### config.mk
export PLATFORM = ihp-sg13g2
export DESIGN_NAME = full_adder_unit
export DESIGN_NICKNAME = d
export VERILOG_FILES = /design/src/rtl/full_adder_unit.sv
export SDC_FILE = /design/constraint.sdc
export NUM_CORES = 1
export LEC_CHECK = 0
export ABC_CLOCK_PERIOD_IN_PS = 3100
export CAP_MARGIN = 20
export CORE_MARGIN = 35
export CORE_UTILIZATION = 30
export DETAILED_ROUTE_END_ITERATION = 6
export DONT_BUFFER_PORTS = 1
export GPL_TIMING_DRIVEN = 0
export HOLD_SLACK_MARGIN = 0.02
export PLACE_DENSITY = 0.48
export SYNTH_ARGS = -nofsm -noshare
export SYNTH_HDL_FRONTEND = slang
export SYNTH_SLANG_ARGS = --single-unit
### constraint.sdc
create_clock -name clk -period 3.1 [get_ports clk]
set_clock_uncertainty 0.1 [all_clocks]
set_input_delay 0.62 -clock clk [delete_from_list [all_inputs] [get_ports clk]]
set_output_delay 0.62 -clock clk [all_outputs]
set_load 0.05 [all_outputs]
### src/rtl/full_adder_unit.sv
// Registered WIDTH-bit ripple-carry adder/subtractor built from 1-bit full-adder cells.
// Define FULL_ADDER_UNIT_FLAGS_EN to generate the ovf/zero flags; otherwise both are tied to 0.

module full_adder_cell (
  input  logic a,
  input  logic b,
  input  logic ci,
  output logic s,
  output logic co
);
  logic p;

  assign p  = a ^ b;
  assign s  = p ^ ci;
  assign co = (a & b) | (ci & p);
endmodule

module full_adder_unit #(
  parameter int WIDTH = 4
) (
  input  logic             clk,
  input  logic             rst_n,
  input  logic             in_valid,
  input  logic [WIDTH-1:0] a,
  input  logic [WIDTH-1:0] b,
  input  logic             mode,
  output logic             out_valid,
  output logic [WIDTH-1:0] s,
  output logic             cout,
  output logic             ovf,
  output logic             zero
);
  logic [WIDTH:0]   c;
  logic [WIDTH-1:0] bb;
  logic [WIDTH-1:0] sum;

  // mode inverts B and doubles as the carry-in, so subtraction is A + ~B + 1
  assign c[0] = mode;
  assign bb   = b ^ {WIDTH{mode}};

  for (genvar i = 0; i < WIDTH; i++) begin : g_cell
    full_adder_cell u_cell (
      .a  (a[i]),
      .b  (bb[i]),
      .ci (c[i]),
      .s  (sum[i]),
      .co (c[i+1])
    );
  end

  logic [WIDTH-1:0] s_q, s_d;
  logic             cout_q, cout_d;
  logic             out_valid_q, out_valid_d;

  always_comb begin
    s_d         = s_q;
    cout_d      = cout_q;
    out_valid_d = in_valid;
    if (in_valid) begin
      s_d    = sum;
      cout_d = c[WIDTH];
    end
  end

  always_ff @(posedge clk or negedge rst_n) begin
    if (!rst_n) begin
      s_q         <= '0;
      cout_q      <= 1'b0;
      out_valid_q <= 1'b0;
    end else begin
      s_q         <= s_d;
      cout_q      <= cout_d;
      out_valid_q <= out_valid_d;
    end
  end

  assign s         = s_q;
  assign cout      = cout_q;
  assign out_valid = out_valid_q;

`ifdef FULL_ADDER_UNIT_FLAGS_EN
  logic ovf_q, ovf_d;
  logic zero_q, zero_d;

  always_comb begin
    ovf_d  = ovf_q;
    zero_d = zero_q;
    if (in_valid) begin
      ovf_d  = c[WIDTH] ^ c[WIDTH-1];
      zero_d = (sum == '0);
    end
  end

  always_ff @(posedge clk or negedge rst_n) begin
    if (!rst_n) begin
      ovf_q  <= 1'b0;
      zero_q <= 1'b0;
    end else begin
      ovf_q  <= ovf_d;
      zero_q <= zero_d;
    end
  end

  assign ovf  = ovf_q;
  assign zero = zero_q;
`else
  assign ovf  = 1'b0;
  assign zero = 1'b0;
`endif

endmodule

==> metrics list <==
- CTS built an H-tree with a depth of 1.
- In this run the vertical extent of the chip is 134 um.
- Max-cap check violation count: 0
* RSZ-0062 raised after global routing: false
- DR pass1 iterations: 4
* Int Pwr: around 170 uW
- Post-cts resize count: 0
* Critical Path Source: a[0]
* Static leakage power: approximately 0.17 uW
* Required time reported for the critical path endpoint: approximately 3000 ps
- Routed wl Metal4: 13 um
- Max Root-Sink Buffers: 2
- Of the total power, the share spent switching nets is 0.281.
- Final RePlAce weighted congestion: about 0.48
* Initial antenna violation count: 0
- Most used cell, CP: nor4_2
- Worst IR drop on VDD: between 0.3 and 0.4 mV
* Actual slew at the worst max-slew pin: between 200 and 300 ps
- Flip-flop and latch count after synthesis: 6
- Register area share after synthesis: 0.241
- Total vias in the final route: ~550
- Including well taps, the total number of placed cells is 88.
- Power per unit of standard cell area: around 180 nW/um2
* Setup crit end kind: flip-flop
- Area of the mapped netlist: about 1200 um2
* Final slew viol count: 0
- Post-CTS setup-driven buffer insertion count: 0
* Pins over their fanout limit: 0
- Delay of the slowest critical-path stage: 190 ps
* First-pass GRT wire length: 3.75 mm
- Setup violations remaining at the end of the flow were counted as 0.
* Sequential group share of total power: 0.623
- The floorplan step defined a die boundary enclosing ~18000 um2.
- For this run, the total global-route usage over all layers was measured as 0.0190.
- Synthesis produced a netlist whose cell count is 81.
- Netlist cell types: 29
- After floorplanning, the core was sized to cover between 3000 and 4000 um2.
* Worst reg2reg startpoint: cout
- Timing would allow up to about 630 MHz.
* Cell at the slowest stage of the critical path: nor4_2
* Effective utilization at floorplan: 0.318
- HPWL after detailed placement: approximately 2.2 mm
- Clock Sink Count: 6
* Final standard cell count with taps included and fillers excluded: 91
- Wires add up to about 2.5 mm.
* # fillers: about 260
- Path category of the worst min-delay check: flip-flop to flip-flop
- Violation count after the first detailed-route iteration: 10
* Final net count: 105
- The worst path needs 1580 ps of the cycle, external delays included.
* Clock slew at reported path FFs: 40 ps
* Maximum number of pins on one net before global-route repair: 9
- Comb pwr share: 0.232
- From left edge to right edge, the die measures 134 um.
- Fin crit share: 0.510
- In this run the most critical hold path is launched from s[0].
- Of the cells placed in the final design, the portion with a size suffix greater than 1 is 0.187.
* Area grow syn2layout: 6.41%
- The count of endpoints failing hold in the final timing report is 0.
* Tapcells inserted: 0
* Commonest register cell after synthesis: dfrbpq_1
- In this run the worst path has a maximum fanout of 8.
- Hold repair after CTS inserted 0 buffers.
- R2r setup slk: roughly 2300 ps
- Syn_area_per_cell: around 15 um2
- # rows: 16
- Dividing the detail-routed via count by the number of cells gives roughly 6.
* Clock buffers created by TritonCTS: 3
* Cell-by-cell listing of the critical path: buf_8, buf_1, nand2b_1, a21oi_2, nor4_2, nor4_2, xnor2_1, mux2_1
- The clock reaches the later pin of the worst-skew pair after between 100 and 150 ps.
* Total negative slack for setup checks: 0 ps
- For this run, the number of Yosys warnings is 1.
- The run finished with clean final reports.
* Top post-synthesis cells by area: dfrbpq_1, buf_16, xnor2_1
* Proportion of power drawn by the clock network: 0.145
* CTS tree: built
* Net switching component of the power: 65.8 uW
- Total inserted antenna cells: 0
* Final routed DRC violation total: 0
* Port Buffer Count: 0
- After detailed routing, the average wire length per cell comes to about 27 um.
- Summed over all instances, the cell type with the most area after synthesis is dfrbpq_1.
- Vias in the first global route: 587
- GR Overflow Total: 0
- Pin placement for this block handled 20 I/O pins.
- Detailed routing placed a total of approximately 1.1 mm of wire on Metal3.
* Fraction of post-synthesis cell area in the top cell type by area: 0.241
* Startpoint type of the worst setup path: input pin
- For the worst setup path, the data arrival time is roughly 1500 ps.
* Root buffer cell: buf_2
- ANT nets after route: 0
- For this block, wires on Metal2 add up to between 1 and 1.5 mm.
- Normalized max-slew margin: 0.893
* Critical path class: input pin to flip-flop
## path summary, 6_finish.rpt
kind / endpoint / cells past startpoint
min in group asynchronous: out_valid / 0
max: s[3] / 8
min reg2reg: s[0] / 2
min: s[0] / 2
max in group asynchronous: s[1] / 0
max reg2reg: cout / 2
## state kept, by name (all words and copies together) (netlist names)
| register | cells |
|---|---|
| out_valid | 1 |
| s | 4 |
| cout | 1 |
## area by class of cell
type / count / area [um2] / share of cell area
Buffer: 8 / 183 / 0.141
Clock buffer: 3 / 27.2 / 0.0210
Inverter: 1 / 5.44 / 0.00420
Multi-Input combinational cell: 65 / 728 / 0.562
Sequential cell: 6 / 294 / 0.227
Tie cell: 2 / 14.5 / 0.0112
Timing Repair Buffer: 6 / 43.5 / 0.0336
## cell usage after synthesis, types with 2 or more instances
library cell and n:
a21o_1 2, a21oi_1 2, a21oi_2 3, a22oi_1 2, buf_1 3, buf_16 2
buf_8 3, dfrbpq_1 6, mux2_1 3, nand2_1 6, nand2b_1 6, nand3_1 5
nand3b_1 2, nor2_1 2, nor2b_1 2, nor2b_2 3, nor4_2 2, o21ai_1 9
or2_1 2, xnor2_1 6, xor2_1 2
## stage by stage
stage / utilization / worst slack [ps] / area [um2] / hold WS, ps / power (uW)
after global placement: 0.320 / 1550 / 1220 / 349 / 201
after detailed placement: 0.331 / 1360 / 1270 / 351 / 203
after floorplan: - / 1630 / 1220 / 320 / 191
final: 0.338 / 1520 / 1300 / 348 / 234
after global routing: 0.338 / 1440 / 1300 / 373 / 246
after CTS: 0.338 / 1510 / 1300 / 358 / 236
## per-layer routing
layer / vias to the layer above / share of wire / global-route usage
Metal1: 300 / - / -
Metal2: 250 / 0.53 / 0.0440
Metal3: 3 / 0.47 / 0.0330
Metal4: 0 / 0.0053 / 0
Metal5: - / 0 / 0
## critical path, delay by kind of cell
kind,cells,cell delay [ps]
XOR/XNOR,1,100
AND/OR/NAND/NOR,3,400
buffers and inverters,2,200
multiplexers,1,110
AO/OA/AOI/OAI,1,70
## placed cells by master (no fill, tap or decap)
cell      Yosys  layout
a21o_1        2       2
buf_8         3       3
and2_1        1       1
xnor2_1       6       6
a21oi_1       2       2
or2_1         2       2
a22oi_1       2       2
buf_2         0       3
nand3_1       5       5
nor3_1        1       1
o21ai_1       9       9
xor2_1        2       2
nand4_1       1       1
nor4_1        1       1
nand2b_1      6       6
nand2_1       6       6
or4_1         1       1
a21oi_2       3       3
tielo         1       2
nand3b_1      2       2
mux2_1        3       3
nor2_2        1       1
inv_1         1       1
buf_16        2       2
dfrbpq_1      6       6
nor2_1        2       2
nor2b_2       3       3
nor2b_1       2       2
buf_1         3       9
nor4_2        2       2
## logic make-up (layout without fill, tap and decap cells)
kind of cell	Yosys count	in the layout	synth area share
buf+inv	9	18	0.155
other cells	1	2	0.00596
compound gates	18	18	0.156
xor+xnor	8	8	0.0954
flops	6	6	0.241
mux	3	3	0.0447
simple gates	36	36	0.301
## power by group through the flow
stage	Clock [uW]	Sequential (uW)	Combinational, uW
6_report	33.9	146	54.1
3_3_place_gp	0	148	52.7
3_5_place_dp	0	148	54.3
2_1_floorplan	0	144	47.0
5_1_grt	38.3	148	59.6
4_1_cts	34.3	147	54.4
Note: power is estimated with default switching activity, not from simulation.
